[config.mk]
export PLATFORM = ihp-sg13g2
export DESIGN_NAME = cap_centroid
export DESIGN_NICKNAME = d
export VERILOG_FILES = /design/src/rtl/cap_centroid_pkg.sv /design/src/rtl/cap_centroid_serial_div.sv /design/src/rtl/cap_centroid.sv
export SDC_FILE = /design/constraint.sdc
export NUM_CORES = 1
export LEC_CHECK = 0
export BUFFER_PORTS_ARGS = -buffer_cell sg13g2_buf_4
export CORE_MARGIN = 20
export CORE_UTILIZATION = 50
export DETAILED_ROUTE_END_ITERATION = 12
export PLACE_DENSITY = 0.76
export SYNTH_ARGS = -nofsm -noshare
export SYNTH_HDL_FRONTEND = slang
export SYNTH_SLANG_ARGS = --single-unit
[constraint.sdc]
create_clock -name CLK -period 2.7 [get_ports CLK]
set_input_delay 0 -clock CLK [delete_from_list [all_inputs] [get_ports CLK]]
set_output_delay 0 -clock CLK [all_outputs]
set_load 0.01 [all_outputs]
[src/rtl/cap_centroid_pkg.sv]
// Shared definitions for the colour-box centroid tracker: RGB565 field
// positions, accumulator/divider widths and the result FSM states.
package cap_centroid_pkg;

   localparam int unsigned R_MSB = 15;
   localparam int unsigned R_LSB = 11;
   localparam int unsigned G_MSB = 10;
   localparam int unsigned G_LSB = 5;
   localparam int unsigned B_MSB = 4;
   localparam int unsigned B_LSB = 0;

   localparam int unsigned COORD_W   = 10;
   localparam int unsigned CNT_W     = 17;
   localparam int unsigned SUM_W     = 25;
   localparam int unsigned DIV_ITER  = 25;
   localparam int unsigned DIV_CNT_W = 5;

   typedef enum logic [1:0] {
      ST_IDLE,
      ST_DIV_X,
      ST_DIV_Y,
      ST_HOLD
   } state_t;

   // Per-channel unsigned inclusive box test at native 5/6/5 widths
   function automatic logic rgb_in_box(input logic [15:0] pix,
                                       input logic [15:0] lo,
                                       input logic [15:0] hi);
      return (pix[R_MSB:R_LSB] >= lo[R_MSB:R_LSB]) && (pix[R_MSB:R_LSB] <= hi[R_MSB:R_LSB]) &&
             (pix[G_MSB:G_LSB] >= lo[G_MSB:G_LSB]) && (pix[G_MSB:G_LSB] <= hi[G_MSB:G_LSB]) &&
             (pix[B_MSB:B_LSB] >= lo[B_MSB:B_LSB]) && (pix[B_MSB:B_LSB] <= hi[B_MSB:B_LSB]);
   endfunction

endpackage

[src/rtl/cap_centroid_serial_div.sv]
// Restoring serial divider, one quotient bit per cycle. The first iteration
// is taken on the start cycle directly from the operands, so done pulses
// exactly DIV_ITER cycles after start with the quotient already settled.
module serial_div
   import cap_centroid_pkg::*;
(
   input  logic               i_clk,
   input  logic               i_rst_n,
   input  logic               i_start,
   input  logic [SUM_W-1:0]   i_dividend,
   input  logic [CNT_W-1:0]   i_divisor,
   output logic               o_busy,
   output logic               o_done,
   output logic [COORD_W-1:0] o_quotient
);

   logic [SUM_W-1:0]     r_dvd;
   logic [CNT_W-1:0]     r_rem;
   logic [CNT_W-1:0]     r_dvs;
   logic [DIV_CNT_W-1:0] r_cnt;
   logic                 r_busy;
   logic                 r_done;

   logic [SUM_W-1:0]     w_dvd;
   logic [CNT_W-1:0]     w_rem;
   logic [CNT_W-1:0]     w_dvs;
   logic [CNT_W:0]       w_trial;
   logic [CNT_W:0]       w_diff;
   logic                 w_ge;
   logic [CNT_W-1:0]     w_rem_nxt;

   // One restoring step; remainder stays below the divisor so the sign of
   // the 18-bit trial difference decides the quotient bit.
   always_comb begin
      w_dvd     = i_start ? i_dividend : r_dvd;
      w_rem     = i_start ? '0 : r_rem;
      w_dvs     = i_start ? i_divisor : r_dvs;
      w_trial   = {w_rem, w_dvd[SUM_W-1]};
      w_diff    = w_trial - {1'b0, w_dvs};
      w_ge      = ~w_diff[CNT_W];
      w_rem_nxt = w_ge ? w_diff[CNT_W-1:0] : w_trial[CNT_W-1:0];
   end

   // Shift register holds the remaining dividend bits and collects quotient bits
   always_ff @(posedge i_clk or negedge i_rst_n) begin
      if (!i_rst_n) begin
         r_dvd  <= '0;
         r_rem  <= '0;
         r_dvs  <= '0;
         r_cnt  <= '0;
         r_busy <= 1'b0;
         r_done <= 1'b0;
      end else begin
         r_done <= 1'b0;
         if (i_start || r_busy) begin
            r_dvd <= {w_dvd[SUM_W-2:0], w_ge};
            r_rem <= w_rem_nxt;
         end
         if (i_start) begin
            r_dvs  <= i_divisor;
            r_cnt  <= DIV_CNT_W'(DIV_ITER - 1);
            r_busy <= 1'b1;
         end else if (r_busy) begin
            r_cnt <= r_cnt - DIV_CNT_W'(1);
            if (r_cnt == DIV_CNT_W'(1)) begin
               r_busy <= 1'b0;
               r_done <= 1'b1;
            end
         end
      end
   end

   assign o_busy     = r_busy;
   assign o_done     = r_done;
   assign o_quotient = r_dvd[COORD_W-1:0];

endmodule

[src/rtl/cap_centroid.sv]
// Colour-box centroid tracker on the capture stream: threshold, accumulate
// hit count and coordinate sums per frame, divide at frame end, and hold
// {found, cx, cy, count} on a valid/ready port.
module cap_centroid
   import cap_centroid_pkg::*;
#(
   parameter int unsigned H_RES     = 320,
   parameter int unsigned V_RES     = 240,
   parameter int unsigned MIN_COUNT = 64
) (
   input  logic        CLK,
   input  logic        RST_X,
   input  logic        cap_en,
   input  logic [9:0]  cap_addr_x,
   input  logic [9:0]  cap_addr_y,
   input  logic [15:0] cap_dout,
   input  logic [15:0] thr_lo,
   input  logic [15:0] thr_hi,
   output logic        res_valid,
   input  logic        res_ready,
   output logic [9:0]  res_cx,
   output logic [9:0]  res_cy,
   output logic [16:0] res_count,
   output logic        res_found,
   output logic        res_overrun
);

   localparam logic [COORD_W-1:0] X_LAST = COORD_W'(H_RES - 1);
   localparam logic [COORD_W-1:0] Y_LAST = COORD_W'(V_RES - 1);

   logic [15:0]        r_thr_lo;
   logic [15:0]        r_thr_hi;
   logic               r_s1_vld;
   logic               r_s1_hit;
   logic [COORD_W-1:0] r_s1_x;
   logic [COORD_W-1:0] r_s1_y;
   logic [CNT_W-1:0]   r_acc_cnt;
   logic [SUM_W-1:0]   r_acc_sx;
   logic [SUM_W-1:0]   r_acc_sy;
   logic [CNT_W-1:0]   r_snap_cnt;
   logic [SUM_W-1:0]   r_snap_sx;
   logic [SUM_W-1:0]   r_snap_sy;
   logic               r_fe;
   logic               r_sticky;
   state_t             r_state;
   state_t             w_state_nxt;

   logic               w_in_fe;
   logic               w_s1_first;
   logic               w_s1_fe;
   logic               w_accept;
   logic [CNT_W-1:0]   w_cnt_nxt;
   logic [SUM_W-1:0]   w_sx_nxt;
   logic [SUM_W-1:0]   w_sy_nxt;
   logic               w_div_start;
   logic [SUM_W-1:0]   w_div_dvd;
   logic               w_div_busy;
   logic               w_div_done;
   logic [COORD_W-1:0] w_div_quo;
   logic               w_load;

   assign w_in_fe    = cap_en && (cap_addr_x == X_LAST) && (cap_addr_y == Y_LAST);
   assign w_s1_first = r_s1_vld && (r_s1_x == '0) && (r_s1_y == '0);
   assign w_s1_fe    = r_s1_vld && (r_s1_x == X_LAST) && (r_s1_y == Y_LAST);
   // A frame end is taken only when nothing is in flight; otherwise dropped
   assign w_accept   = (r_state == ST_IDLE) && !r_fe && !w_div_busy;

   // Stage 1: register pixel position and hit; shadows follow at each frame end
   always_ff @(posedge CLK or negedge RST_X) begin
      if (!RST_X) begin
         r_thr_lo <= '0;
         r_thr_hi <= '1;
         r_s1_vld <= 1'b0;
         r_s1_hit <= 1'b0;
         r_s1_x   <= '0;
         r_s1_y   <= '0;
      end else begin
         r_s1_vld <= cap_en;
         if (cap_en) begin
            r_s1_x   <= cap_addr_x;
            r_s1_y   <= cap_addr_y;
            r_s1_hit <= rgb_in_box(cap_dout, r_thr_lo, r_thr_hi);
         end
         if (w_in_fe) begin
            r_thr_lo <= thr_lo;
            r_thr_hi <= thr_hi;
         end
      end
   end

   // Next accumulator values; a (0,0) pixel restarts the sums before adding itself
   always_comb begin
      w_cnt_nxt = w_s1_first ? '0 : r_acc_cnt;
      w_sx_nxt  = w_s1_first ? '0 : r_acc_sx;
      w_sy_nxt  = w_s1_first ? '0 : r_acc_sy;
      if (r_s1_vld && r_s1_hit) begin
         w_cnt_nxt = w_cnt_nxt + CNT_W'(1);
         w_sx_nxt  = w_sx_nxt + SUM_W'(r_s1_x);
         w_sy_nxt  = w_sy_nxt + SUM_W'(r_s1_y);
      end
   end

   // Stage 2: accumulate, snapshot on an accepted frame end, clear at every frame end
   always_ff @(posedge CLK or negedge RST_X) begin
      if (!RST_X) begin
         r_acc_cnt  <= '0;
         r_acc_sx   <= '0;
         r_acc_sy   <= '0;
         r_snap_cnt <= '0;
         r_snap_sx  <= '0;
         r_snap_sy  <= '0;
         r_fe       <= 1'b0;
      end else begin
         if (r_s1_vld) begin
            r_acc_cnt <= w_s1_fe ? '0 : w_cnt_nxt;
            r_acc_sx  <= w_s1_fe ? '0 : w_sx_nxt;
            r_acc_sy  <= w_s1_fe ? '0 : w_sy_nxt;
         end
         if (w_s1_fe && w_accept) begin
            r_snap_cnt <= w_cnt_nxt;
            r_snap_sx  <= w_sx_nxt;
            r_snap_sy  <= w_sy_nxt;
         end
         r_fe <= w_s1_fe && w_accept;
      end
   end

   // FSM state register
   always_ff @(posedge CLK or negedge RST_X) begin
      if (!RST_X) begin
         r_state <= ST_IDLE;
      end else begin
         r_state <= w_state_nxt;
      end
   end

   // FSM next state, divider sequencing (x then y) and result load strobe
   always_comb begin
      w_state_nxt = r_state;
      w_div_start = 1'b0;
      w_div_dvd   = r_snap_sx;
      w_load      = 1'b0;
      unique case (r_state)
         ST_IDLE: begin
            if (r_fe) begin
               if (r_snap_cnt != '0) begin
                  w_div_start = 1'b1;
                  w_state_nxt = ST_DIV_X;
               end else begin
                  w_load      = 1'b1;
                  w_state_nxt = ST_HOLD;
               end
            end
         end
         ST_DIV_X: begin
            if (w_div_done) begin
               w_div_start = 1'b1;
               w_div_dvd   = r_snap_sy;
               w_state_nxt = ST_DIV_Y;
            end
         end
         ST_DIV_Y: begin
            if (w_div_done) begin
               w_load      = 1'b1;
               w_state_nxt = ST_HOLD;
            end
         end
         ST_HOLD: begin
            if (res_valid && res_ready) begin
               w_state_nxt = ST_IDLE;
            end
         end
         default: w_state_nxt = ST_IDLE;
      endcase
   end

   serial_div u_div (
      .i_clk      (CLK),
      .i_rst_n    (RST_X),
      .i_start    (w_div_start),
      .i_dividend (w_div_dvd),
      .i_divisor  (r_snap_cnt),
      .o_busy     (w_div_busy),
      .o_done     (w_div_done),
      .o_quotient (w_div_quo)
   );

   // Output registers and the sticky dropped-frame flag
   always_ff @(posedge CLK or negedge RST_X) begin
      if (!RST_X) begin
         res_valid   <= 1'b0;
         res_cx      <= '0;
         res_cy      <= '0;
         res_count   <= '0;
         res_found   <= 1'b0;
         res_overrun <= 1'b0;
         r_sticky    <= 1'b0;
      end else begin
         if (w_s1_fe && !w_accept) begin
            r_sticky <= 1'b1;
         end else if (w_load) begin
            r_sticky <= 1'b0;
         end
         if ((r_state == ST_DIV_X) && w_div_done) begin
            res_cx <= w_div_quo;
         end else if (w_load && (r_state == ST_IDLE)) begin
            res_cx <= '0;
         end
         if (w_load) begin
            res_valid   <= 1'b1;
            res_count   <= r_snap_cnt;
            res_found   <= (r_snap_cnt >= CNT_W'(MIN_COUNT));
            res_overrun <= r_sticky;
            res_cy      <= (r_state == ST_IDLE) ? '0 : w_div_quo;
         end else if (res_valid && res_ready) begin
            res_valid <= 1'b0;
         end
      end
   end

endmodule
; Word-level counts from Yosys, hierarchy flattened
; Index checks and enable logic that the tools add are counted.
; Widths: inputs -> output; s select.
[totals]
reg_bits = 298
input_bits = 72
[classes]
muxes = 43
n_lt_le_gt_ge = 7
eq_ne = 12
n_bitwise = 1
n_reduce_logical = 32
add_sub_neg = 5
[ops]
columns = cell, n
row1 = $mux 25, 9
row2 = $mux 17, 6
row3 = $add 25x10->25, 2
row4 = $mux 10, 3
row5 = $eq 10x8->1 const B, 2
row6 = $eq 10x9->1 const B, 2
row7 = $logic_not 10->1, 2
row8 = $logic_and 1x1->1, 19
row9 = $sub 18x17->18, 1
row10 = $add 17x1->17 const B, 1
row11 = $ge 17x7->1 const B, 1
row12 = $reduce_bool 17->1, 1
row13 = $mux 1, 15
row14 = $ge 5x5->1, 2
row15 = $le 5x5->1, 2
row16 = $mux 2, 5
row17 = $mux 5, 2
row18 = $pmux 2 s4, 1
row19 = $reduce_bool 2->1, 4
row20 = $ge 6x6->1, 1
row21 = $le 6x6->1, 1
row22 = $eq 5x1->1 const B, 1
row23 = $sub 5x1->5 const B, 1
row24 = $eq 2x2->1 const B, 2
row25 = 9 further kinds, 14

; Depth between registers and ports, before layout
; Gate-level depths: netlist (run 1).
[depth]
word_depth = 7
depth_mapped = 20
mapped_depth_nobuf = 11

; Modules after synthesis
; Synthesis (run 1) repeated with hierarchy kept, for this count alone.
[unflattened]
hier_cells = 1863
hier_area_um2 = 29613.4
[by_module_without_submodules]
columns = mod, area_each_um2, seq_area_each_um2, cells_each, n_inst
row1 = cap_centroid, 21966.0, 11365.4, 1323, 1
row2 = serial_div, 7647.4, 3233.3, 540, 1

; Worst setup path after synthesis (run 1)
; No wires, ideal clock.
[synth_path]
kind = reg-to-reg
startpoint = register r_snap_cnt[4]
endpoint = register u_div.r_rem[2]
path_stages_with_launch = 19
path_slack_ps = 424
arrival_time_ps = 2154
path_buffers = 7
period_less_slack_ps = 2276
required_ps = 2578
path_cell_list = dfrbpq_1 -> buf_8 -> nor4_2 -> nand3_1 -> o21ai_1 -> buf_8 -> nand4_1 -> a221oi_1 -> buf_4 -> a221oi_1 -> buf_4 -> or4_1 -> buf_4 -> a22oi_1 -> buf_8 -> buf_16 -> nand4_1 -> a21oi_2 -> o21ai_1
[synth_via]
elab_chain_len = 7
[synth_lines]
columns = item, line_no
row1 = "start, declared", cap_centroid.sv:40  ; logic [CNT_W-1:0] r_snap_cnt;
row2 = "start signal, assigned", cap_centroid.sv:120  ; r_snap_cnt <= w_cnt_nxt;
row3 = $reduce_bool 17->1, cap_centroid.sv:146  ; if (r_snap_cnt != '0) begin
row4 = $mux 1, cap_centroid.sv:146
row5 = $mux 1, cap_centroid.sv:145  ; if (r_fe) begin
row6 = $pmux 1 s2, cap_centroid.sv:143  ; unique case (r_state)
row7 = $mux 25 (tied with other cells), cap_centroid_serial_div.sv:35  ; w_dvd = i_start ? i_dividend : r_dvd;
row8 = $sub 18x17->18, cap_centroid_serial_div.sv:39  ; w_diff = w_trial - {1'b0, w_dvs};
row9 = $mux 17, cap_centroid_serial_div.sv:41  ; w_rem_nxt = w_ge ? w_diff[CNT_W-1:0] : w_trial[CNT_W-1:0];
row10 = "end signal, assigned", cap_centroid_serial_div.sv:57  ; r_rem <= w_rem_nxt;
row11 = "end, declared", cap_centroid_serial_div.sv:18  ; logic [CNT_W-1:0] r_rem;
; Parallel ways exist; a longest one is shown, timed or not.
; A chain may end at the register's enable or synchronous reset.

; Worst setup path in the final report (run 1)
[layout_path]
startpoint = register r_s1_y[8]
endpoint = register r_snap_sx[21]
[layout_via]
elab_chain_len = 5
[layout_lines]
columns = item, line_no
row1 = "start, declared", cap_centroid.sv:36  ; logic [COORD_W-1:0] r_s1_y;
row2 = "start signal, assigned", cap_centroid.sv:81  ; r_s1_y <= cap_addr_y;
row3 = $logic_not 10->1, cap_centroid.sv:63  ; assign w_s1_first = r_s1_vld && (r_s1_x == '0) && (r_s1_y == '0);
row4 = $logic_and 1x1->1, cap_centroid.sv:63
row5 = $mux 25, cap_centroid.sv:94  ; w_sx_nxt = w_s1_first ? '0 : r_acc_sx;
row6 = $add 25x10->25, cap_centroid.sv:98  ; w_sx_nxt = w_sx_nxt + SUM_W'(r_s1_x);
row7 = $mux 25, cap_centroid.sv:96  ; if (r_s1_vld && r_s1_hit) begin
row8 = "end signal, assigned", cap_centroid.sv:121  ; r_snap_sx <= w_sx_nxt;
row9 = "end, declared", cap_centroid.sv:41  ; logic [SUM_W-1:0] r_snap_sx;
; Parallel ways exist; a longest one is shown, timed or not.

==> out/metrics.cfg, run 1 <==
[worst_setup_path]
cp.required_ns=2.88
worst_path_max_delay_cell=nand4_1
crit_top_cell=nor2_1
path_cells=nor3_1 -> nand4_1 -> or2_1 -> and2_1 -> nor2_1 -> a221oi_1 -> buf_2 -> buf_1 -> or3_1 -> a22oi_1 -> nor2_1 -> xnor2_1 -> o21ai_1
path_class=flop to flop
arrival_ns=2.72
slowest_delay_ns=0.32
start_kind=flop
cp-end-kind=flop
reg2reg_from=r_s1_y[8]
cp-startpoint=r_s1_y[8]
critical_path.max_fanout=8

[yosys]
netlist_area_sq_mm=0.0303
syn_inst=1915
yosysTopAreaCell=dfrbpq_1
yosysWarnings=1
netlist.area_leader.share=0.482
synth.net_count=1987
synth_ff_type=dfrbpq_1
ys_top_cells_by_area=dfrbpq_1 (48%), o21ai_1 (6.3%), mux2_1 (6.3%), nand2_1 (6.1%), nor2_1 (3.6%)
ys_types=37
ys_ff_latch=298
ys_seq_area_frac=0.482
synth_common_cells=dfrbpq_1 (298), nand2_1 (256), o21ai_1 (211)
yosysMostFrequentCell=dfrbpq_1
postSynthAreaPerCell_sq_um=15.8

[timing]
max_freq_mhz=394
finalHoldViolCount=0
setup_tns_ns=0
drv_fanout=0
setup_viol=0
slew_violations=0
layout_worst_path_cycle_share=0.941
fin_skew_ns=0.0120
worstMarginPinSlew_ns=0.479
relSlewSlack=0.809
min_period_ns=2.54

[grt]
grt_max_degree=9
antenna_found_initial=0
grt_pass1_vias=14000
grt-ovfl-total=0
grt_usage=0.0919
grt_pass1_wl_um=91300

[flow_run]
drv_cap=0

[floorplanning]
core_sq_mm=0.0595
dieArea_sq_mm=0.0819
die_w_um=286
initial_core_util=0.509
die-height_um=286
taps=0
io_pins=112
fp-row-count=64

[clock_tree]
cts_buffers=47
clk_latency_ns=0.31
clock-sinks=298
clock_path_buffers=3
root_buffer=buf_8
cts_tree=built
cts.reportedPaths.clkPinSlew_ns=0.03
htree_levels=3

[detailed_routing]
routed_via_density=6.52
post_drt_wl_per_cell_um=27.4
drtPass1Iterations=4
vias=13800
routed_wl_um=58000
remaining_drc_errors=0
ant_nets=0
dr.first_iter.drc_count=699

[finish]
fin_area_sq_mm=0.0344
syn_to_final_growth_pct=13.7
layout.nets=2189
drive_gt1_frac=0.0859
diodes=0

[placed_design]
hpwl_um=44200
gp_congestion=0.560
portBuffers=111
dpl_cell_area_sq_mm=0.0314

[pwr]
powerDensity_mw_per_mm2=335
max-vdd-ir-drop_mv=8.26
p_leak_nw=1810

[hold_path]
min_from=cap_en
hp-class=input pin to flop

[run_status]
status=finished clean

## logic make-up after synthesis
logic type                share of synthesized area
and+or+nand+nor                               0.207
muxes                                        0.0629
AOI/OAI and AO/OA                             0.138
xor gates and xnor gates                     0.0335
DFF                                           0.482
buffers and inverters                        0.0761
## critical path, delay by kind of cell (launching register included)
| family | cells | cell delay, ns |
|---|---|---|
| AND/OR/NAND/NOR | 7 | 1.34 |
| AO/OA/AOI/OAI | 3 | 0.47 |
| buffers and inverters | 2 | 0.22 |
| XOR/XNOR | 1 | 0.13 |
| flip-flops | 1 | 0.22 |
## through the flow
stage                     hold slack, ns  power (mW)   util  worst slack [ns]  cells
after floorplan                   0.0322        7.46      -             0.424   1915
after global placement             0.138        7.73  0.528             0.227   2003
after detailed placement           0.134        7.77  0.528             0.178   2003
after CTS                          0.182        11.5  0.578             0.163   2110
after global routing               0.181        11.9  0.579          -0.00109   2118
final                              0.210        11.5  0.579             0.159   2118
## layer usage
layer / vias up / share of wire / GRT usage / routed length, um
Metal5: - / 0.00036 / 0 / 21
Metal4: 4 / 0.036 / 0.00502 / 2090
Metal3: 350 / 0.46 / 0.152 / 26600
Metal2: 6363 / 0.50 / 0.218 / 29200
Metal1: 7088 / - / - / -
## power breakdown
part / internal (mW) / switching (mW) / total [mW]
clock: 2.44 / 1.28 / 3.72
combinational: 0.571 / 0.741 / 1.31
sequential: 6.32 / 0.189 / 6.51
## layout by cell type (no fill, tap or decap), types with 3 or more instances in the layout
master,Yosys,final
and2_1,57,57
buf_1,141,190
nand2_1,256,256
or2_1,14,14
nand3_1,47,47
dlygate4sd3_1,0,57
xor2_1,21,21
and4_1,16,15
inv_1,72,72
or3_1,6,6
nor2_1,152,152
dfrbpq_1,298,298
o21ai_1,211,211
buf_16,1,41
or4_1,3,3
xnor2_1,49,49
buf_2,43,7
a22oi_1,33,33
nor4_1,13,13
nor3_1,33,33
buf_8,6,9
nand3b_1,22,22
nand4_1,24,24
a21oi_1,119,119
and3_1,10,10
nand2b_1,36,36
a21o_1,33,33
buf_4,21,111
mux2_1,105,105
nor2b_1,33,33
a221oi_1,27,27
nor3_2,4,4
## final cells by class
class                           instances  area [sq um]
Sequential cell                       298         14600
Clock buffer                           50          2070
Multi-Input combinational cell       1332         13400
Timing Repair Buffer                  365          3980
Inverter                               73           399
Fill cell                            3044         25000
## final timing paths
path / endpoint / cells past startpoint / slack [ns]
hold / removal: r_s1_vld / 2 / 0.21
min in group asynchronous: r_s1_x[6] / 2 / 0.29
setup / recovery: r_snap_sx[21] / 13 / 0.16
max in group asynchronous: r_snap_sx[18] / 6 / 1.38
hold reg to reg: r_snap_sy[23] / 2 / 0.28
setup reg to reg: r_snap_sx[21] / 13 / 0.16
## sequential cells by signal, indices dropped and copies added (netlist names), 5 cells and up
register	flops
u_div.r_cnt	5
r_s1_y	10
res_count	17
u_div.r_dvs	17
r_thr_hi	16
res_cx	10
r_acc_sy	25
r_acc_sx	25
r_snap_cnt	17
u_div.r_dvd	25
r_s1_x	10
u_div.r_rem	17
r_thr_lo	16
r_snap_sy	25
res_cy	10
r_acc_cnt	17
r_snap_sx	25
## what timing repair did
action | 4_1_cts | 5_1_grt
endpoints found under the hold margin | 58 | 0
resized for setup | 0 | 2
hold buffers | 57 | 0
setup buffers | 0 | 8
endpoints found under the setup margin | 0 | 19
Power figures use the tool's default switching activity.
==> run 2, diff against run 1 <==
- ABC_AREA: default -> 1
- CAP_MARGIN: default -> 0
==> run 2 against run 1 <==
Clock power about the same. Critical path depth up 23. The flow now finishes with violations (setup timing). Via count shrank 1.2%. Largest power group unchanged.
==> out/metrics.cfg, run 2 <==
[grt]
grt_use_metal2=0.235
metal3_usage=0.140
antenna_found_initial=0
grt-ovfl-total=0
grt_max_degree=9
grt_pass1_wl_um=85800
grt_pass1_vias=13200
grt_usage=0.0915
grt_most_used_layer=Metal2
use_metal4=0.00102

[yosys]
ys_types=35
ys_seq_area_frac=0.529
syn_inst=1768
yosysWarnings=1
synth_common_cells=nand2_1 (338), dfrbpq_1 (298), nor2_1 (200)
netlist.area_leader.share=0.529
yosysMostFrequentCell=nand2_1
ys_top_cells_by_area=dfrbpq_1 (53%), nand2_1 (8.9%), nor2_1 (5.3%), o21ai_1 (4.8%), a21oi_1 (4.6%)
yosysTopAreaCell=dfrbpq_1
synth.net_count=1840
netlist_area_sq_mm=0.0276
ys_ff_latch=298
synth_ff_type=dfrbpq_1
postSynthAreaPerCell_sq_um=15.6

[timing]
fin_skew_ns=0.0133
setup_tns_ns=-1.85
setup_viol=40
slew_violations=0
max_freq_mhz=350
min_period_ns=2.86
whs_ns=0.0494
finalHoldViolCount=0
setup_slack_ns=-0.158
drv_fanout=0
worstMarginPinSlew_ns=0.382
layout_worst_path_cycle_share=1.06
relSlewSlack=0.848
rsz0062_at_grt=yes

[worst_setup_path]
critical_path.max_fanout=8
start_kind=flop
worst_path_max_delay_cell=dfrbpq_2
slowest_delay_ns=0.18
cp.required_ns=2.88
path_class=flop to flop
cp-end-kind=flop
arrival_ns=3.04
crit_top_cell=buf_1
rrSetupSlack_ns=-0.16

[clock_tree]
cts.reportedPaths.clkPinSlew_ns=0.03
root_buffer=buf_8
clock-sinks=298
cts_tree=built
htree_levels=3
clock_path_buffers=3
cts_buffers=47
clk_latency_ns=0.31

[detailed_routing]
remaining_drc_errors=0
drtPass1Iterations=5
dr.first_iter.drc_count=729
post_drt_wl_per_cell_um=24.4
ant_nets=0
routed_wl_um=55400
routed_via_density=6.01
vias=13600

[finish]
diodes=0
drive_gt1_frac=0.173
fin_area_sq_mm=0.0345
final_cell_mix=buf_1 (330), nand2_1 (312), dfrbpq_1 (282)
layout.nets=2339
syn_to_final_growth_pct=25.2
finalNonFillerCells=2268
final_common_cell=buf_1

[floorplanning]
core_sq_mm=0.0541
die_w_um=275
taps=0
io_pins=112
initial_core_util=0.510
dieArea_sq_mm=0.0756
die-height_um=275
fp-row-count=61

[run_status]
violations=setup timing
status=finished with violations

[pwr]
p_switching_mw=2.21
p_comb_frac=0.124
swShare=0.190
powerDensity_mw_per_mm2=336
p_leak_nw=1490
max-vdd-ir-drop_mv=10.6
clockPowerShare=0.320
p_seq_frac=0.556
fin_total_pwr_mw=11.6
internal-power_mw=9.40

[hold_path]
hp-class=input pin to flop

[placed_design]
dpl_cell_area_sq_mm=0.0300
gp_congestion=0.526
dp_cells=2003
portBuffers=111
hpwl_um=38900

[flow_run]
drv_cap=0

## run 2: final timing paths
path	start	to	depth (start not counted)
hold reg to reg	u_div.r_dvd[12]	u_div.r_dvd[12]	2
setup reg to reg	r_s1_x[2]	r_snap_cnt[3]	36
min in group asynchronous	RST_X	r_acc_sx[23]	2
setup / recovery	r_s1_x[2]	r_snap_cnt[3]	36
max in group asynchronous	RST_X	r_s1_x[7]	6
hold / removal	cap_dout[15]	r_s1_hit	6
## run 2: what timing repair did
item                       4_1_cts  5_1_grt
hold endpoints to repair        59        1
setup endpoints to repair       36       82
hold buffers                    56        1
pin swaps                       21       69
setup buffers                   89       94
gates resized for setup         13       94
gates cloned                     0        0
## run 2: cell families (layout without fill, tap and decap cells)
logic type,after synthesis,count (layout),share of synthesized area
compound gates,313,313,0.106
xor+xnor,64,64,0.0337
buf+inv,252,752,0.0658
flops,298,298,0.529
mux,46,46,0.0303
simple gates,795,795,0.235
## run 2: cell type report
class                           count  area (sq um)
Clock buffer                       50          2070
Fill cell                        2586         19600
Inverter                          167          1010
Sequential cell                   298         14600
Multi-Input combinational cell   1218         11400
Timing Repair Buffer              535          5440
## run 2: power groups by stage
| stage | clock, mW | combinational (mW) | sequential, mW |
|---|---|---|---|
| 6_report | 3.71 | 1.44 | 6.45 |
| 5_1_grt | 3.89 | 1.58 | 6.46 |
| 3_5_place_dp | 0 | 1.08 | 6.49 |
| 3_3_place_gp | 0 | 1.04 | 6.49 |
| 2_1_floorplan | 0 | 0.730 | 6.46 |
| 4_1_cts | 3.74 | 1.32 | 6.44 |
## run 2: per-stage QoR
step / setup WS [ns] / utilization
CTS: 0.00208 / 0.622
finish: -0.158 / 0.638
floorplan: 0.288 / -
global placement: -0.0395 / 0.554
detailed placement: -0.173 / 0.554
global route: -0.310 / 0.638
## run 2: layer usage
layer   up-vias  wire length, um
Metal2     6225            29600
Metal5        -                0
Metal4        0             2460
Metal1     6985                -
Metal3      424            23400
## run 2: worst max-delay path: cells and delay by family, from the launching register on
kind / cells / cell delay [ns]
DFF: 1 / 0.18
AOI/OAI and AO/OA: 1 / 0.09
xor gates and xnor gates: 1 / 0.10
and+or+nand+nor: 7 / 0.53
buffers and inverters: 27 / 1.83
==> run 3, diff against run 2 <==
- PLACE_DENSITY: 0.76 -> 0.78
- SKIP_CTS_REPAIR_TIMING: default -> 1
==> run 3 against run 2 <==
The run still ends with setup timing unresolved. Critical path depth is 9 lower. Clock power about the same. Die area unchanged. Sequential power about the same. Largest cell class unchanged. Critical path type unchanged. Utilization decreased by 1.5 points. Largest power group unchanged. Routed wire length decreased by 3.1%. Clock skew is 0.0036 ns lower. Combinational power down 14%. Final area is 2.3% lower. Sequential cell count unchanged.
==> out/metrics.cfg, run 3 (synthesis gave the netlist of run 2 again) <==
[floorplanning]
taps=0
core_sq_mm=0.0541
die-height_um=275
fp-row-count=61
die_w_um=275
io_pins=112
dieArea_sq_mm=0.0756
initial_core_util=0.510

[detailed_routing]
ant_nets=0
remaining_drc_errors=0
drtPass1Iterations=5
post_drt_wl_per_cell_um=24.7
routed_via_density=6.10
vias=13300
routed_wl_um=53700
dr.first_iter.drc_count=726

[timing]
finalHoldViolCount=0
relSlewSlack=0.823
setup_tns_ns=-0.255
rsz0062_at_grt=yes
max_freq_mhz=360
drv_fanout=0
whs_ns=0.0431
worstMarginPinSlew_ns=0.445
slew_violations=0
layout_worst_path_cycle_share=1.03
setup_viol=10
setup_slack_ns=-0.0753
fin_skew_ns=0.00971
min_period_ns=2.78

[worst_setup_path]
cp_top_family=simple AND/OR/NAND/NOR gates
arrival_ns=2.95
cp-end-kind=flop
cp.depth=27
path_buf_inv=4
crit_top_cell=nand2_2
path_class=flop to flop
r2r-end=r_snap_sy[21]
worst_path_max_delay_cell=dfrbpq_2
critical_path.max_fanout=7
cp-startpoint=r_s1_x[9]
reg2reg_from=r_s1_x[9]
rr_worst_depth=27
slowest_delay_ns=0.20
rrSetupSlack_ns=-0.08
start_kind=flop
cp.required_ns=2.88
worstSetupEndpoint=r_snap_sy[21]

[placed_design]
hpwl_um=39700
portBuffers=111
gp_congestion=0.525

[clock_tree]
clk_latency_ns=0.30
clock_path_buffers=3
cts_tree=built
cts_buffers=47
clock-sinks=298
root_buffer=buf_8
htree_levels=3
cts.reportedPaths.clkPinSlew_ns=0.03

[finish]
layout.nets=2247
drive_gt1_frac=0.175
diodes=0
final_util=0.623
syn_to_final_growth_pct=22.3
final_cell_mix=nand2_1 (311), dfrbpq_1 (277), buf_1 (248)
final_common_cell=nand2_1

[pwr]
max-vdd-ir-drop_mv=7.20
powerDensity_mw_per_mm2=338
p_leak_nw=1530

[run_status]
violations=setup timing
status=finished with violations

[grt]
grt_pass1_vias=12700
grt_pass1_wl_um=81300
grt-ovfl-total=0
grt_usage=0.0867
antenna_found_initial=0
grt_max_degree=9

[hold_path]
hp-class=input pin to flop

[flow_run]
drv_cap=0

## run 3: worst min-delay path, delay by kind of cell
| kind | cells | cell delay (ns) |
|---|---|---|
| AOI/OAI and AO/OA | 1 | 0.04 |
| buffers and inverters | 2 | 0.20 |
| and+or+nand+nor | 1 | 0.07 |
## run 3: layout make-up
class	count	area, sq um
Fill cell	2599	20400
Sequential cell	298	14600
Multi-Input combinational cell	1218	11300
Timing Repair Buffer	443	4680
Clock buffer	50	2070
Inverter	167	1020
## run 3: worst min-delay path by stage
stage / start / endpoint / slack, ns / cells after the start
after detailed placement: thr_hi[11] / r_thr_hi[11] / 0.16 / 2
after CTS: thr_hi[11] / r_thr_hi[11] / -0.18 / 2
final: cap_en / r_s1_y[1] / 0.04 / 4
after floorplan: cap_en / r_s1_vld / 0.03 / 0
after global routing: cap_en / r_s1_y[2] / 0.03 / 4
after global placement: thr_hi[2] / r_thr_hi[2] / 0.15 / 2
## run 3: metrics by stage
stage,std cells,instance area [sq um],worst slack (ns),power (mW)
2_1_floorplan,1768,27600,0.288,7.19
3_3_place_gp,1998,29900,0.0808,7.55
3_5_place_dp,1998,29900,-0.0456,7.59
4_1_cts,2048,32000,-0.0748,11.3
5_1_grt,2176,33700,-0.329,11.7
6_report,2176,33700,-0.0753,11.4
## run 3: metal layers
metal	GRT usage	wire, um
Metal5	0	37
Metal4	0.000395	2220
Metal3	0.139	22900
Metal2	0.215	28500
## run 3: power breakdown
group          internal [mW]  switching (mW)
clock                   2.44            1.26
sequential              6.35           0.108
combinational          0.496           0.742
